--- config.mk ---
export PLATFORM = asap7
export DESIGN_NAME = multicycle_stage_sequencer
export DESIGN_NICKNAME = d
export VERILOG_FILES = /design/src/rtl/multicycle_stage_sequencer.sv
export SDC_FILE = /design/constraint.sdc
export NUM_CORES = 1
export LEC_CHECK = 0
export ABC_AREA = 1
export BUFFER_PORTS_ARGS = -buffer_cell BUFx2_ASAP7_75t_R
export CAP_MARGIN = 20
export CORE_MARGIN = 2.5
export CORE_UTILIZATION = 50
export CORNER = BC
export CTS_CLUSTER_DIAMETER = 8
export DETAILED_ROUTE_END_ITERATION = 10
export GPL_TIMING_DRIVEN = 1
export PLACE_DENSITY = 0.78
export SLEW_MARGIN = 5
export SYNTH_ARGS = -nofsm -noshare
export SYNTH_HDL_FRONTEND = slang
export SYNTH_SLANG_ARGS = --single-unit
--- constraint.sdc ---
# times in ps, capacitances in fF
create_clock -name Clock -period 190 [get_ports Clock]
set_clock_uncertainty 20 [all_clocks]
set_input_delay 0 -clock Clock [delete_from_list [all_inputs] [get_ports Clock]]
set_output_delay 0 -clock Clock [all_outputs]
set_load 1 [all_outputs]
--- src/rtl/multicycle_stage_sequencer.sv ---
// rtl/multicycle_stage_sequencer.sv - five-stage instruction sequencer with memory wait states, stall and fault
module multicycle_stage_sequencer #(
    parameter int MEM_TIMEOUT = 15,
    parameter int TO_W        = 4,
    parameter int NOP_SKIP    = 1,
    parameter int CNT_W       = 16
) (
    input  logic             Clock,
    input  logic             Reset_n,
    input  logic             Hold,
    input  logic             Mem_Ready,
    input  logic             NOP_FLAG,
    input  logic [1:0]       Mem_Access,
    input  logic             Writes_RF,
    output logic [2:0]       Stage,
    output logic             IR_Enable,
    output logic             PC_Enable,
    output logic             RA_Enable,
    output logic             RB_Enable,
    output logic             RZ_Enable,
    output logic             RM_Enable,
    output logic             RY_Enable,
    output logic             RF_WRITE,
    output logic             MA_Select,
    output logic [1:0]       MEM_r_w_z_z,
    output logic             Instr_Done,
    output logic             Mem_Fault,
    output logic [CNT_W-1:0] Instr_Count
);

    typedef enum logic [2:0] {
        ST_FETCH     = 3'd0,
        ST_DECODE    = 3'd1,
        ST_EXECUTE   = 3'd2,
        ST_MEMORY    = 3'd3,
        ST_WRITEBACK = 3'd4,
        ST_FAULT     = 3'd7
    } state_t;

    localparam logic [TO_W-1:0] TO_LAST = TO_W'((MEM_TIMEOUT > 0) ? MEM_TIMEOUT - 1 : 0);

    state_t           r_state;
    logic [TO_W-1:0]  r_wait;
    logic [CNT_W-1:0] r_count;

    state_t           w_next_state;
    logic [TO_W-1:0]  w_wait_next;
    logic [1:0]       w_mem_cmd;
    logic             w_to_hit;
    logic             w_active;
    logic             w_ir, w_pc, w_ra, w_rb, w_rz, w_rm, w_ry, w_rf_wr;
    logic             w_done, w_fault, w_ma_sel;
    logic [1:0]       w_cmd;

    // 11 is an illegal access code and behaves like no access; NOPs never touch memory
    assign w_mem_cmd = (NOP_FLAG || Mem_Access == 2'b11) ? 2'b00 : Mem_Access;
    assign w_to_hit  = (MEM_TIMEOUT > 0) && (r_wait == TO_LAST);
    assign w_active  = Reset_n & ~Hold;

    always_comb begin
        w_next_state = r_state;
        w_wait_next  = r_wait;
        w_ir         = 1'b0;
        w_pc         = 1'b0;
        w_ra         = 1'b0;
        w_rb         = 1'b0;
        w_rz         = 1'b0;
        w_rm         = 1'b0;
        w_ry         = 1'b0;
        w_rf_wr      = 1'b0;
        w_done       = 1'b0;
        w_fault      = 1'b0;
        w_ma_sel     = 1'b1;
        w_cmd        = 2'b00;
        case (r_state)
            ST_FETCH: begin
                w_cmd = 2'b10;
                if (Mem_Ready) begin
                    w_ir         = 1'b1;
                    w_pc         = 1'b1;
                    w_next_state = ST_DECODE;
                    w_wait_next  = '0;
                end else if (w_to_hit) begin
                    w_next_state = ST_FAULT;
                end else begin
                    w_wait_next = r_wait + 1'b1;
                end
            end
            ST_DECODE: begin
                if (NOP_FLAG && NOP_SKIP != 0) begin
                    w_done       = 1'b1;
                    w_next_state = ST_FETCH;
                end else begin
                    w_ra         = 1'b1;
                    w_rb         = 1'b1;
                    w_next_state = ST_EXECUTE;
                end
            end
            ST_EXECUTE: begin
                w_rz         = ~NOP_FLAG;
                w_rm         = ~NOP_FLAG;
                w_next_state = ST_MEMORY;
            end
            ST_MEMORY: begin
                w_ma_sel = 1'b0;
                w_cmd    = w_mem_cmd;
                if (w_mem_cmd == 2'b00 || Mem_Ready) begin
                    w_ry         = 1'b1;
                    w_next_state = ST_WRITEBACK;
                    w_wait_next  = '0;
                end else if (w_to_hit) begin
                    w_next_state = ST_FAULT;
                end else begin
                    w_wait_next = r_wait + 1'b1;
                end
            end
            ST_WRITEBACK: begin
                w_rf_wr      = Writes_RF & ~NOP_FLAG;
                w_done       = 1'b1;
                w_next_state = ST_FETCH;
            end
            ST_FAULT: begin
                w_fault = 1'b1;
            end
            default: begin
                w_next_state = ST_FAULT;
            end
        endcase
    end

    always_ff @(posedge Clock) begin
        if (!Reset_n) begin
            r_state <= ST_FETCH;
            r_wait  <= '0;
            r_count <= '0;
        end else if (!Hold) begin
            r_state <= w_next_state;
            r_wait  <= w_wait_next;
            if (w_done) begin
                r_count <= r_count + 1'b1;
            end
        end
    end

    // Stall and reset silence every datapath side effect but leave Stage visible
    assign Stage       = r_state;
    assign IR_Enable   = w_ir & w_active;
    assign PC_Enable   = w_pc & w_active;
    assign RA_Enable   = w_ra & w_active;
    assign RB_Enable   = w_rb & w_active;
    assign RZ_Enable   = w_rz & w_active;
    assign RM_Enable   = w_rm & w_active;
    assign RY_Enable   = w_ry & w_active;
    assign RF_WRITE    = w_rf_wr & w_active;
    assign Instr_Done  = w_done & w_active;
    assign MEM_r_w_z_z = w_cmd & {2{w_active}};
    assign MA_Select   = Reset_n ? w_ma_sel : 1'b1;
    assign Mem_Fault   = w_fault & Reset_n;
    assign Instr_Count = r_count;

endmodule

==> Word level (Yosys, flattened, before mapping) <==
Index checks and enable logic that the tools add are counted.
{ "word_totals": {"register_bits": 23, "in_bits": 8} }
{ "op_classes": {"n_addsub": 2, "n_eq_ne": 7, "muxes": 24, "n_bitwise": 13, "n_reduce_logical": 8} }
{ "ops": {"columns": ["operator", "count"], "rows": [
  ["3-bit case mux with 6 select lines", 1],
  ["16-bit by 1-bit adder with 16-bit output (second input constant)", 1],
  ["1-bit 2-to-1 mux", 12],
  ["4-bit 2-to-1 mux", 3],
  ["1-bit bitwise AND", 9],
  ["3-bit 2-to-1 mux", 3],
  ["4-bit case mux with 2 select lines", 1],
  ["3-bit by 2-bit equality test with 1-bit output (second input constant)", 2],
  ["3-bit equality test (second input constant)", 2],
  ["2-bit AND reduction", 3],
  ["4-bit by 1-bit adder with 4-bit output (second input constant)", 1],
  ["4-bit equality test (second input constant)", 1],
  ["2-bit 2-to-1 mux", 2],
  ["2-bit case mux with 2 select lines", 1],
  ["3-bit by 1-bit equality test with 1-bit output (second input constant)", 1],
  ["3-bit zero test", 1],
  ["1-bit NOT", 3],
  ["2-bit bitwise AND", 1],
  ["2-bit equality test (second input constant)", 1],
  ["2-bit zero test", 1],
  ["1-bit logical OR", 2],
  ["1-bit case mux with 2 select lines", 1],
  ["2-bit nonzero test", 1]
]} }

==> Longest topological paths before layout <==
Gate-level depths: netlist (run 1).
{ "logic_depth": {"depth_word": 8, "ltp_mapped": 9} }

==> Worst setup path before layout (run 1) <==
No wires, ideal clock.
{ "synth_path": {"path_kind": "flip-flop to flip-flop", "from": "register r_state[2] (netlist: Stage[2])", "to": "register r_count[2] (netlist: Instr_Count[2])", "setup_time_ps": 15.4, "t_arrival_ps": 181.6, "required_time_ps": 154.6, "slack_ps": -27.0, "path_stages_with_launch": 10, "path_cell_list": "DFFHQNx1 -> BUFx6f -> NAND2x2 -> NOR3x1 -> OAI21x1 -> INVx3 -> NAND2x2 -> NOR2x1 -> AND2x2 -> NOR2x1"} }
{ "synth_via": {"elab_chain_len": 3} }
{ "synth_lines": {"columns": ["element", "line_no", "text"], "rows": [
  ["from (decl)", "42", "state_t r_state;"],
  ["from (signal assigned)", "137", "r_state <= w_next_state;"],
  ["3-bit equality test / 3-bit by 1-bit equality test with 1-bit output (equally long branches)", "75", "case (r_state)"],
  ["1-bit case mux with 2 select lines *", "75", null],
  ["2-bit AND reduction (no source line) *", null, null],
  ["to (signal assigned)", "140", "r_count <= r_count + 1'b1;"],
  ["to (decl)", "44", "logic [CNT_W-1:0] r_count;"]
]} }
Every way passes the cells marked *; elsewhere a longest branch is shown, timed or not.
A chain may end at the register's enable or synchronous reset.

==> Worst setup path in the final report (run 1) <==
{ "layout_path": {"from": "register r_state[2] (netlist: Stage[2])", "to": "output port MEM_r_w_z_z[1]"} }
{ "layout_via": {"elab_chain_len": 3} }
{ "layout_lines": {"columns": ["element", "line_no", "text"], "rows": [
  ["3-bit by 2-bit equality test with 1-bit output / 3-bit zero test (equally long branches)", "75", null],
  ["2-bit case mux with 2 select lines *", "75", null],
  ["2-bit bitwise AND *", "156", "assign MEM_r_w_z_z = w_cmd & {2{w_active}};"],
  ["to (decl)", "25", "output logic [1:0] MEM_r_w_z_z,"]
]} }
Marked as above.

==> metrics, run 1 <==
outcome finished with violations; violated checks negative setup slack; Placed Cells 307; Clock Pin Slew Worst Setup and Hold Paths 30 ps; Maximum Capacitance Violations 0; Worst-Margin Slew 47.1 ps; Routed WL per cell 1.75 um; clock buffer depth 2; vias in the first global route 2007; GRT Residual Overflow 0; global-route wire length before repair 940 um; via count 2087; setup TNS -271 ps; Sw Share 29.1%; worst relative slew slack 85.3%; Die H 11.8 um; post-layout min period 215 ps; crit end category output pin; sequential area share after synthesis 28.9%; Antenna Nets Post-Route 0; Final Hold Fails 0; Synth top area share 28.9%; Final Max Slew Viols 0; Initial DRC Count 41; area grow syn2layout 49.5%; Starting Density 53.1%; worst skew pair latency 37 ps; ant diodes 0; post-route insts no fill 347; Max Clock Freq 4.66 GHz; die area 140 um2; CTS Root Cell BUFx2; layout cell share with drive strength beyond 1 50.8%; CTS tree done; syn avg cell area 0.116 um2; post-route M2 wirelength 203 um; post-DR vias/cell 6.01; Critical Path AT 195 ps; sequential share of power 41.1%; Static Leak 24.2 nW; final worst setup slack -24.6 ps; gr usage total 5.14%; Max H-tree Level 1; crit path kind flop to output pin; # rows 24; Placer Congestion 0.509; most frequent cells after synthesis 28 x INVx1, 23 x DFFHQNx1, 21 x NAND2x1; dpl hpwl 429 um; flops & latches, synth 23; worst reg-to-reg setup slack -20 ps; period utilization 113%; Hold Path Class input port to flop; Worst EP required 170 ps; largest area contributor in the netlist DFFHQNx1; Setup violations, final 28; DRT Pass-1 Iters 2; Sink Count 23; cell with the most instances after synthesis INVx1; Synth area leaders DFFHQNx1 29%, NAND2x1 7.9%, NOR2x1 7.5%; unrepaired setup endpoints after global routing true; Syn Nets 208; Peak VDD IR 5.63 mV; Core Util, Final 79.4%; M3 wire length 314 um; IO buf count 39; Die X 11.8 um; yosys warns 1; routed wl M4 64 um; top fanout value on the critical path 3; Synth cell types 30; ys flop type DFFHQNx1; Int Power 0.328 mW; Post-Syn Area 23.2 um2; DR DRC count 0; total routed wirelength 606 um; Post-Synthesis Cells 200; num ports 40; TritonCTS buffer count 3; pin count of the biggest net entering global routing 16; # nets final 308; core area 43.7 um2; FFs w/ async S/R, synth 0%; switching pwr 0.135 mW; crit path launch type flop; P per Cell Area 13300 mW/mm2; combinational share of power 33.8%; Clock Power Share 25.1%
==> final timing paths <==
kind                            depth (start not counted)  startpoint             end
worst min register to register                          1   r_wait[3]       r_wait[3]
worst max register to register                          8    Stage[2]       r_wait[1]
worst min-delay path                                    5     Reset_n        Stage[2]
worst max-delay path                                    7    Stage[2]  MEM_r_w_z_z[1]
==> cell type report <==
class | count | area [um2]
Fill cell | 174 | 9.01
Tap cell | 48 | 1.40
Timing Repair Buffer | 106 | 9.36
Clock buffer | 4 | 0.452
Inverter | 31 | 1.47
Multi-Input combinational cell | 135 | 15.3
Sequential cell | 23 | 6.71
==> metrics by stage <==
stage / total power [mW] / area, um2 / setup WS [ps] / hold slack (ps)
finish: 0.463 / 34.7 / -24.6 / 5.50
global route: 0.474 / 34.7 / -29.1 / 5.13
CTS: 0.447 / 33.6 / -22.6 / 3.01
detailed placement: 0.304 / 29.4 / -25.4 / 5.82
global placement: 0.303 / 29.4 / -21.2 / 5.74
floorplan: 0.272 / 23.3 / -25.3 / -12.4
==> per-layer routing <==
layer	vias to the layer above	track usage [%]	part of all wire, %
M5	0	1.33	3.6
M7	-	0	0
M6	0	0	0
M2	1100	9.69	33
M1	848	-	-
M3	115	11.2	52
M4	24	2.57	11
==> cell families after synthesis <==
family                 after synthesis  synth area share (%)
AO/OA/AOI/OAI                       46                  21.8
XOR/XNOR                             1                 0.691
buffers and inverters               42                  10.4
flip-flops                          23                  28.9
AND/OR/NAND/NOR                     88                  38.2
==> layout by cell type (no fill, tap or decap), types with 10 or more instances in the layout <==
cell type,n
AND3x1,13
AOI21x1,10
BUFx3,49
BUFx2,47
DFFHQNx1,23
INVx1,27
NAND2x1,17
AO21x1,13
NOR2x1,14
OAI21x1,11
BUFx6f,12
==> critical path: stages, from the launching register on <==
cell and delay [ps]:
DFFHQNx1 45, BUFx6f 18, BUFx6f 12, AND3x1 13, BUFx3 15, AO21x1 15, OA211x2 25, BUFx3 13
==> sequential cells by signal, indices dropped and copies added, names as in the netlist <==
register,cells
Stage,3
Instr_Count,16
r_wait,4
==> power by group through the flow <==
stage | clock network (mW) | logic (mW) | registers [mW]
after detailed placement | 0 | 0.105 | 0.199
final | 0.116 | 0.157 | 0.190
after floorplan | 0 | 0.0747 | 0.197
after global routing | 0.121 | 0.162 | 0.190
after global placement | 0 | 0.105 | 0.199
after CTS | 0.116 | 0.141 | 0.190
==> what timing repair did <==
action	4_1_cts	5_1_grt
pin swaps	13	13
resized for setup	27	14
endpoints found under the hold margin	23	0
endpoints found under the setup margin	29	35
setup buffers	15	5
hold buffers	16	0
No activity file was read; power rests on OpenSTA's default activity.
==> inputs of run 2 (changes only) <==
--- a/config.mk
+++ b/config.mk
@@ -8,13 +8,15 @@
 export ABC_AREA = 1
 export BUFFER_PORTS_ARGS = -buffer_cell BUFx2_ASAP7_75t_R
 export CAP_MARGIN = 20
+export CELL_PAD_IN_SITES_DETAIL_PLACEMENT = 1
+export CELL_PAD_IN_SITES_GLOBAL_PLACEMENT = 1
 export CORE_MARGIN = 2.5
-export CORE_UTILIZATION = 50
+export CORE_UTILIZATION = 38
 export CORNER = BC
 export CTS_CLUSTER_DIAMETER = 8
 export DETAILED_ROUTE_END_ITERATION = 10
 export GPL_TIMING_DRIVEN = 1
-export PLACE_DENSITY = 0.78
+export PLACE_DENSITY_LB_ADDON = 0.1
 export SLEW_MARGIN = 5
 export SYNTH_ARGS = -nofsm -noshare
 export SYNTH_HDL_FRONTEND = slang
==> run 2 against run 1 <==
  * The flow still finishes with violations (negative setup slack)
  * Critical endpoint unchanged
  * Setup slack gained 3.3 ps
  * Die area grew 18%
  * Power shrank 4.4%
  * Routed wire length grew 15%
  * Utilization shrank 19 points
==> metrics, run 2 (synthesis gave the netlist of run 1 again) <==
Final Hold Fails 0 (unchanged); Crit path largest cell delay 51 ps (was 45 ps); Static Leak 24.5 nW (was 24.2 nW); total routed wirelength 695 um (was 606 um); Clock Power Share 19.6% (was 25.1%); Register Area 6.72 um2 (was 6.71 um2); DRT Pass-1 Iters 2 (unchanged); period utilization 111% (was 113%); # nets final 309 (was 308); M3 wire length 377 um (was 314 um); CTS tree done (unchanged); vias in the first global route 2194 (was 2007); CP delay by family, top flip-flops (was buffers and inverters); Clock Pin Slew Worst Setup and Hold Paths 31 ps (was 30 ps); routed wl M4 52 um (was 64 um); hold path cells 6 (was 5); worst relative slew slack 84.8% (was 85.3%); global-route wire length before repair 1060 um (was 940 um); reg-to-reg critical path startpoint Stage[2] (unchanged); Worst EP required 170 ps (about the same); Starting Density 39.5% (was 53.1%); area grow syn2layout 52.0% (was 49.5%); final worst setup slack -21.3 ps (was -24.6 ps); multi-input logic area 15.5 um2 (was 15.3 um2); # rows 28 (was 24); post-route M2 wirelength 247 um (was 203 um); CP cell instances BUFx6f -> AND3x4 -> BUFx6f -> AO21x1 -> OA211x2 -> BUFx3 (was BUFx6f -> BUFx6f -> AND3x1 -> BUFx3 -> AO21x1 -> OA211x2 -> BUFx3); Setup violations, final 30 (was 28); Max H-tree Level 1 (unchanged); crit end category output pin (unchanged); setup TNS -361 ps (was -271 ps); Sw Share 31.2% (was 29.1%); IO buf count 39 (unchanged); worst reg-to-reg setup slack -20 ps (about the same); unrepaired setup endpoints after global routing true (unchanged); max reg flops 16 (unchanged); FILL cells 473 (was 174); core area 58.8 um2 (was 43.7 um2); HP Start Reset_n (unchanged); combinational share of power 37.4% (was 33.8%); CP startpoint Stage[2] (unchanged); Antenna Nets Post-Route 0 (unchanged); Sink Count 23 (unchanged); CTS Root Cell BUFx2 (unchanged); gr usage total 4.98% (was 5.14%); Maximum Capacitance Violations 0 (unchanged); highest routed layer M5 (unchanged); Final Max Slew Viols 0 (unchanged); most common cell after layout, fill and taps aside BUFx3 (unchanged); Max Clock Freq 4.73 GHz (was 4.66 GHz); crit path launch type flop (unchanged); violated checks negative setup slack (unchanged); top fanout value on the critical path 3 (unchanged); pin count of the biggest net entering global routing 20 (was 16); post-layout min period 211 ps (was 215 ps); switching pwr 0.138 mW (was 0.135 mW); TritonCTS buffer count 3 (unchanged); dpl hpwl 503 um (was 429 um); die area 164 um2 (was 140 um2); reg2reg end Instr_Count[2] (was r_wait[1]); Reg2Reg Depth 11 (was 8); DR DRC count 0 (unchanged); Worst-Margin Slew 48.6 ps (was 47.1 ps); ant diodes 0 (unchanged); via count 2085 (was 2087); Die H 12.8 um (was 11.8 um); Final Total Pwr 0.443 mW (was 0.463 mW); Int Power 0.305 mW (was 0.328 mW); Hold EP Instr_Count[12] (was Stage[2]); Die X 12.8 um (was 11.8 um); Placer Congestion 0.567 (was 0.509); slowest CP cell DFFHQNx2 (was DFFHQNx1); outcome finished with violations (unchanged); crit path kind flop to output pin (unchanged); highest-count cells in the layout ignoring fill and taps 48 x BUFx3, 47 x BUFx2, 26 x INVx1 (was 49 x BUFx3, 47 x BUFx2, 27 x INVx1); crit path buf inv count 3 (was 4); Hold Path Class input port to flop (unchanged); P per Cell Area 12500 mW/mm2 (was 13300 mW/mm2); num ports 40 (unchanged); Initial DRC Count 43 (was 41); sequential share of power 43.0% (was 41.1%); Critical Path AT 191 ps (was 195 ps); worst skew pair latency 37 ps (about the same); Routed WL per cell 1.95 um (was 1.75 um); GRT Residual Overflow 0 (unchanged); most used cell, CP BUFx6f; Peak VDD IR 3.64 mV (was 5.63 mV); post-DR vias/cell 5.86 (was 6.01); Levels on crit path 6 (was 7); clock buffer depth 2 (unchanged); layout cell share with drive strength beyond 1 52.0% (was 50.8%)
run 2: area by class of cell:
| cell class | instances | share of cell area, % |
|---|---|---|
| clock buffer | 4 | 0.826 |
| multi-input combinational | 135 | 43.8 |
| tap | 56 | 4.63 |
| inverter | 31 | 4.30 |
| timing repair buffer | 107 | 27.4 |
| sequential | 23 | 19.0 |
run 2: per-stage QoR:
stage,instance area (um2),instances,setup slack [ps],utilization [%],hold slack [ps]
2_1_floorplan,23.3,200,-25.3,-,-12.4
6_report,35.3,356,-21.3,60.0,1.88
3_3_place_gp,30.0,319,-10.0,51.0,5.87
5_1_grt,35.3,356,-27.7,60.0,3.00
4_1_cts,34.4,355,-18.3,58.5,0.233
3_5_place_dp,30.0,319,-13.6,51.0,6.24
run 2: worst max-delay path by stage:
stage,to,slack (ps)
detailed placement,Instr_Count[14],-14
global placement,Instr_Count[14],-10
global route,Instr_Count[2],-28
CTS,MEM_r_w_z_z[1],-18
floorplan,Instr_Count[2],-25
finish,MEM_r_w_z_z[1],-21
run 2: routing by layer:
metal  vias to the layer above  track usage (%)
M1                         849                -
M2                        1134             9.08
M6                           0                0
M7                           -                0
M3                          75             11.5
M5                           0            0.814
M4                          27             2.42
run 2: power groups by stage:
stage	clock network (mW)	registers, mW	logic (mW)
floorplan	0	0.197	0.0747
global placement	0	0.199	0.107
detailed placement	0	0.200	0.109
CTS	0.0894	0.190	0.154
global route	0.0923	0.191	0.171
finish	0.0866	0.190	0.166
run 2: timing repair:
item / 4_1_cts / 5_1_grt
setup buffers: 17 / 3
endpoints found under the setup margin: 28 / 35
resized for setup: 36 / 13
pin swaps: 7 / 2
hold buffers: 16 / 0
gates cloned: 0 / 0
hold endpoints to repair: 23 / 0
run 2: tightest hold or removal path, delay by kind of cell:
kind	cells	cell delay (ps)
compound gates	1	7
buf+inv	5	63
==> inputs of run 3 (changes only) <==
==> constraint.sdc (replaced) <==
# times in ps, capacitances in fF
create_clock -name Clock -period 190 [get_ports Clock]
set_clock_uncertainty 20 [all_clocks]
set_input_delay 9.5 -clock Clock [delete_from_list [all_inputs] [get_ports Clock]]
set_output_delay 9.5 -clock Clock [all_outputs]
set_load 1 [all_outputs]
==> run 3 against run 2 <==
  * The flow still finishes with violations (negative setup slack)
  * Global-route usage shrank 0.32 points
  * Routed wire length shrank 7.9%
  * Count of clock-buffer cells in the layout is the same
  * Register-to-register slack is essentially flat
==> metrics, run 3 (synthesis gave the netlist of run 1 again) <==
crit end category output pin (unchanged); Critical Path AT 185 ps (was 191 ps); layout cell share with drive strength beyond 1 47.4% (was 52.0%); worst relative slew slack 83.7% (was 84.8%); Core Util, Final 56.2% (was 60.0%); post-route M2 wirelength 227 um (was 247 um); # rows 28 (unchanged); Maximum Capacitance Violations 0 (unchanged); reg2reg end Instr_Count[5] (was Instr_Count[2]); top fanout value on the critical path 2 (was 3); worst skew pair latency 36 ps (was 37 ps); Placed Cells 318 (was 319); IO buf count 39 (unchanged); crit path kind flop to output pin (unchanged); GRT Residual Overflow 0 (unchanged); Peak VDD IR 3.98 mV (was 3.64 mV); post-route cell area 33.1 um2 (was 35.3 um2); total routed wirelength 640 um (was 695 um); core area 58.8 um2 (unchanged); hold path cells 5 (was 6); vias in the first global route 2058 (was 2194); DR DRC count 0 (unchanged); HP Start Mem_Access[1] (was Reset_n); Clock Pin Slew Worst Setup and Hold Paths 30 ps (was 31 ps); period utilization 113% (was 111%); Worst-Margin Slew 52.3 ps (was 48.6 ps); final worst setup slack -24.1 ps (was -21.3 ps); CTS Root Cell BUFx2 (unchanged); via count 2001 (was 2085); M3 wire length 337 um (was 377 um); Hold EP r_wait[2] (was Instr_Count[12]); # nets final 300 (was 309); Placer Congestion 0.547 (was 0.567); P per Cell Area 12600 mW/mm2 (was 12500 mW/mm2); Final Max Slew Viols 0 (unchanged); die area 164 um2 (unchanged); Routed WL per cell 1.84 um (was 1.95 um); num ports 40 (unchanged); most common cell after layout, fill and taps aside BUFx3 (unchanged); global-route wire length before repair 995 um (was 1060 um); Fin Hold WS 2.35 ps (was 1.88 ps); violated checks negative setup slack (unchanged); FILL cells 462 (was 473); unrepaired setup endpoints after global routing true (unchanged); pre-CTS setup slack -14.8 ps (was -13.6 ps); Reg2Reg Depth 9 (was 11); Antenna Nets Post-Route 0 (unchanged); pin count of the biggest net entering global routing 20 (unchanged); reg-to-reg critical path startpoint Stage[2] (unchanged); TritonCTS buffer count 3 (unchanged); Initial DRC Count 15 (was 43); gr usage total 4.66% (was 4.98%); dpl hpwl 493 um (was 503 um); post-route insts no fill 347 (was 356); post-layout min period 214 ps (was 211 ps); setup TNS -418 ps (was -361 ps); Final Total Pwr 0.418 mW (was 0.443 mW); Die H 12.8 um (unchanged); area grow syn2layout 42.3% (was 52.0%); Final Hold Fails 0 (unchanged); post-DR vias/cell 5.77 (was 5.86); highest-count cells in the layout ignoring fill and taps 48 x BUFx3, 46 x BUFx2, 26 x INVx1 (was 48 x BUFx3, 47 x BUFx2, 26 x INVx1); Starting Density 39.5% (unchanged); Die X 12.8 um (unchanged); Max Clock Freq 4.67 GHz (was 4.73 GHz); Static Leak 22.1 nW (was 24.5 nW); worst reg-to-reg setup slack -20 ps (about the same); crit path launch type flop (unchanged); Worst EP required 161 ps (was 170 ps); Hold Path Class input port to flop (unchanged); clock buffer depth 2 (unchanged); routed wl M4 54 um (was 52 um); CTS tree done (unchanged); ant diodes 0 (unchanged); Max H-tree Level 1 (unchanged); Setup violations, final 32 (was 30); Sink Count 23 (unchanged); DRT Pass-1 Iters 2 (unchanged); placed instance area 29.9 um2 (was 30.0 um2); outcome finished with violations (unchanged); max reg flops 16 (unchanged)
run 3: cell types whose count changed in the layout (fill, tap and decap cells not counted), moves of 2 or more:
| cell | delta |
|---|---|
| AND3x1 | +3 |
| AND3x4 | -4 |
| BUFx6f | -9 |
| NAND2x1 | +2 |
| NAND2x2 | -2 |
| NOR2x1 | +2 |
| NOR2x2 | -2 |
run 3: what timing repair did:
item / 4_1_cts / 5_1_grt
endpoints found under the hold margin: 22 / 0
hold buffers: 11 / 0
setup endpoints to repair: 30 / 34
pin swaps: 1 / 4
gates resized for setup: 15 / 8
setup buffers: 10 / 6
run 3: final cells by class:
class,count,area (um2),area share [%]
flip-flops and latches,23,6.72,20.3
clock buffers,4,0.292,0.882
inverters,31,1.49,4.50
well taps,56,1.63,4.94
multi-input cells,135,14.5,43.9
repair buffers,98,8.40,25.4
run 3: per-layer routing:
| metal | track usage (%) | part of all wire (%) | up-vias |
|---|---|---|---|
| M3 | 10.3 | 53 | 82 |
| M1 | - | - | 833 |
| M6 | 0 | 0 | 0 |
| M2 | 8.66 | 35 | 1057 |
| M5 | 0.937 | 3.3 | 0 |
| M7 | 0 | 0 | - |
| M4 | 2.44 | 8.4 | 29 |
run 3: worst max-delay path, stage by stage, from the launching register on:
cell,delay (ps)
DFFHQNx2,49
BUFx6f,16
AND3x1,14
BUFx3,15
AO21x1,15
OA211x2,25
BUFx3,14
run 3: worst max-delay path by stage:
stage / startpoint / to / slack, ps / cells after the start
floorplan: Stage[2] / Instr_Count[2] / -25 / 9
global placement: Stage[2] / Instr_Count[14] / -11 / 8
detailed placement: Stage[2] / Instr_Count[14] / -15 / 8
CTS: Stage[2] / Instr_Done / -24 / 7
global route: Stage[2] / MEM_r_w_z_z[1] / -30 / 6
finish: Stage[2] / MEM_r_w_z_z[1] / -24 / 6
run 3: power by group:
part	internal (mW)	switching, mW
Combinational	0.0740	0.0680
Clock	0.0283	0.0572
Sequential	0.187	0.00295
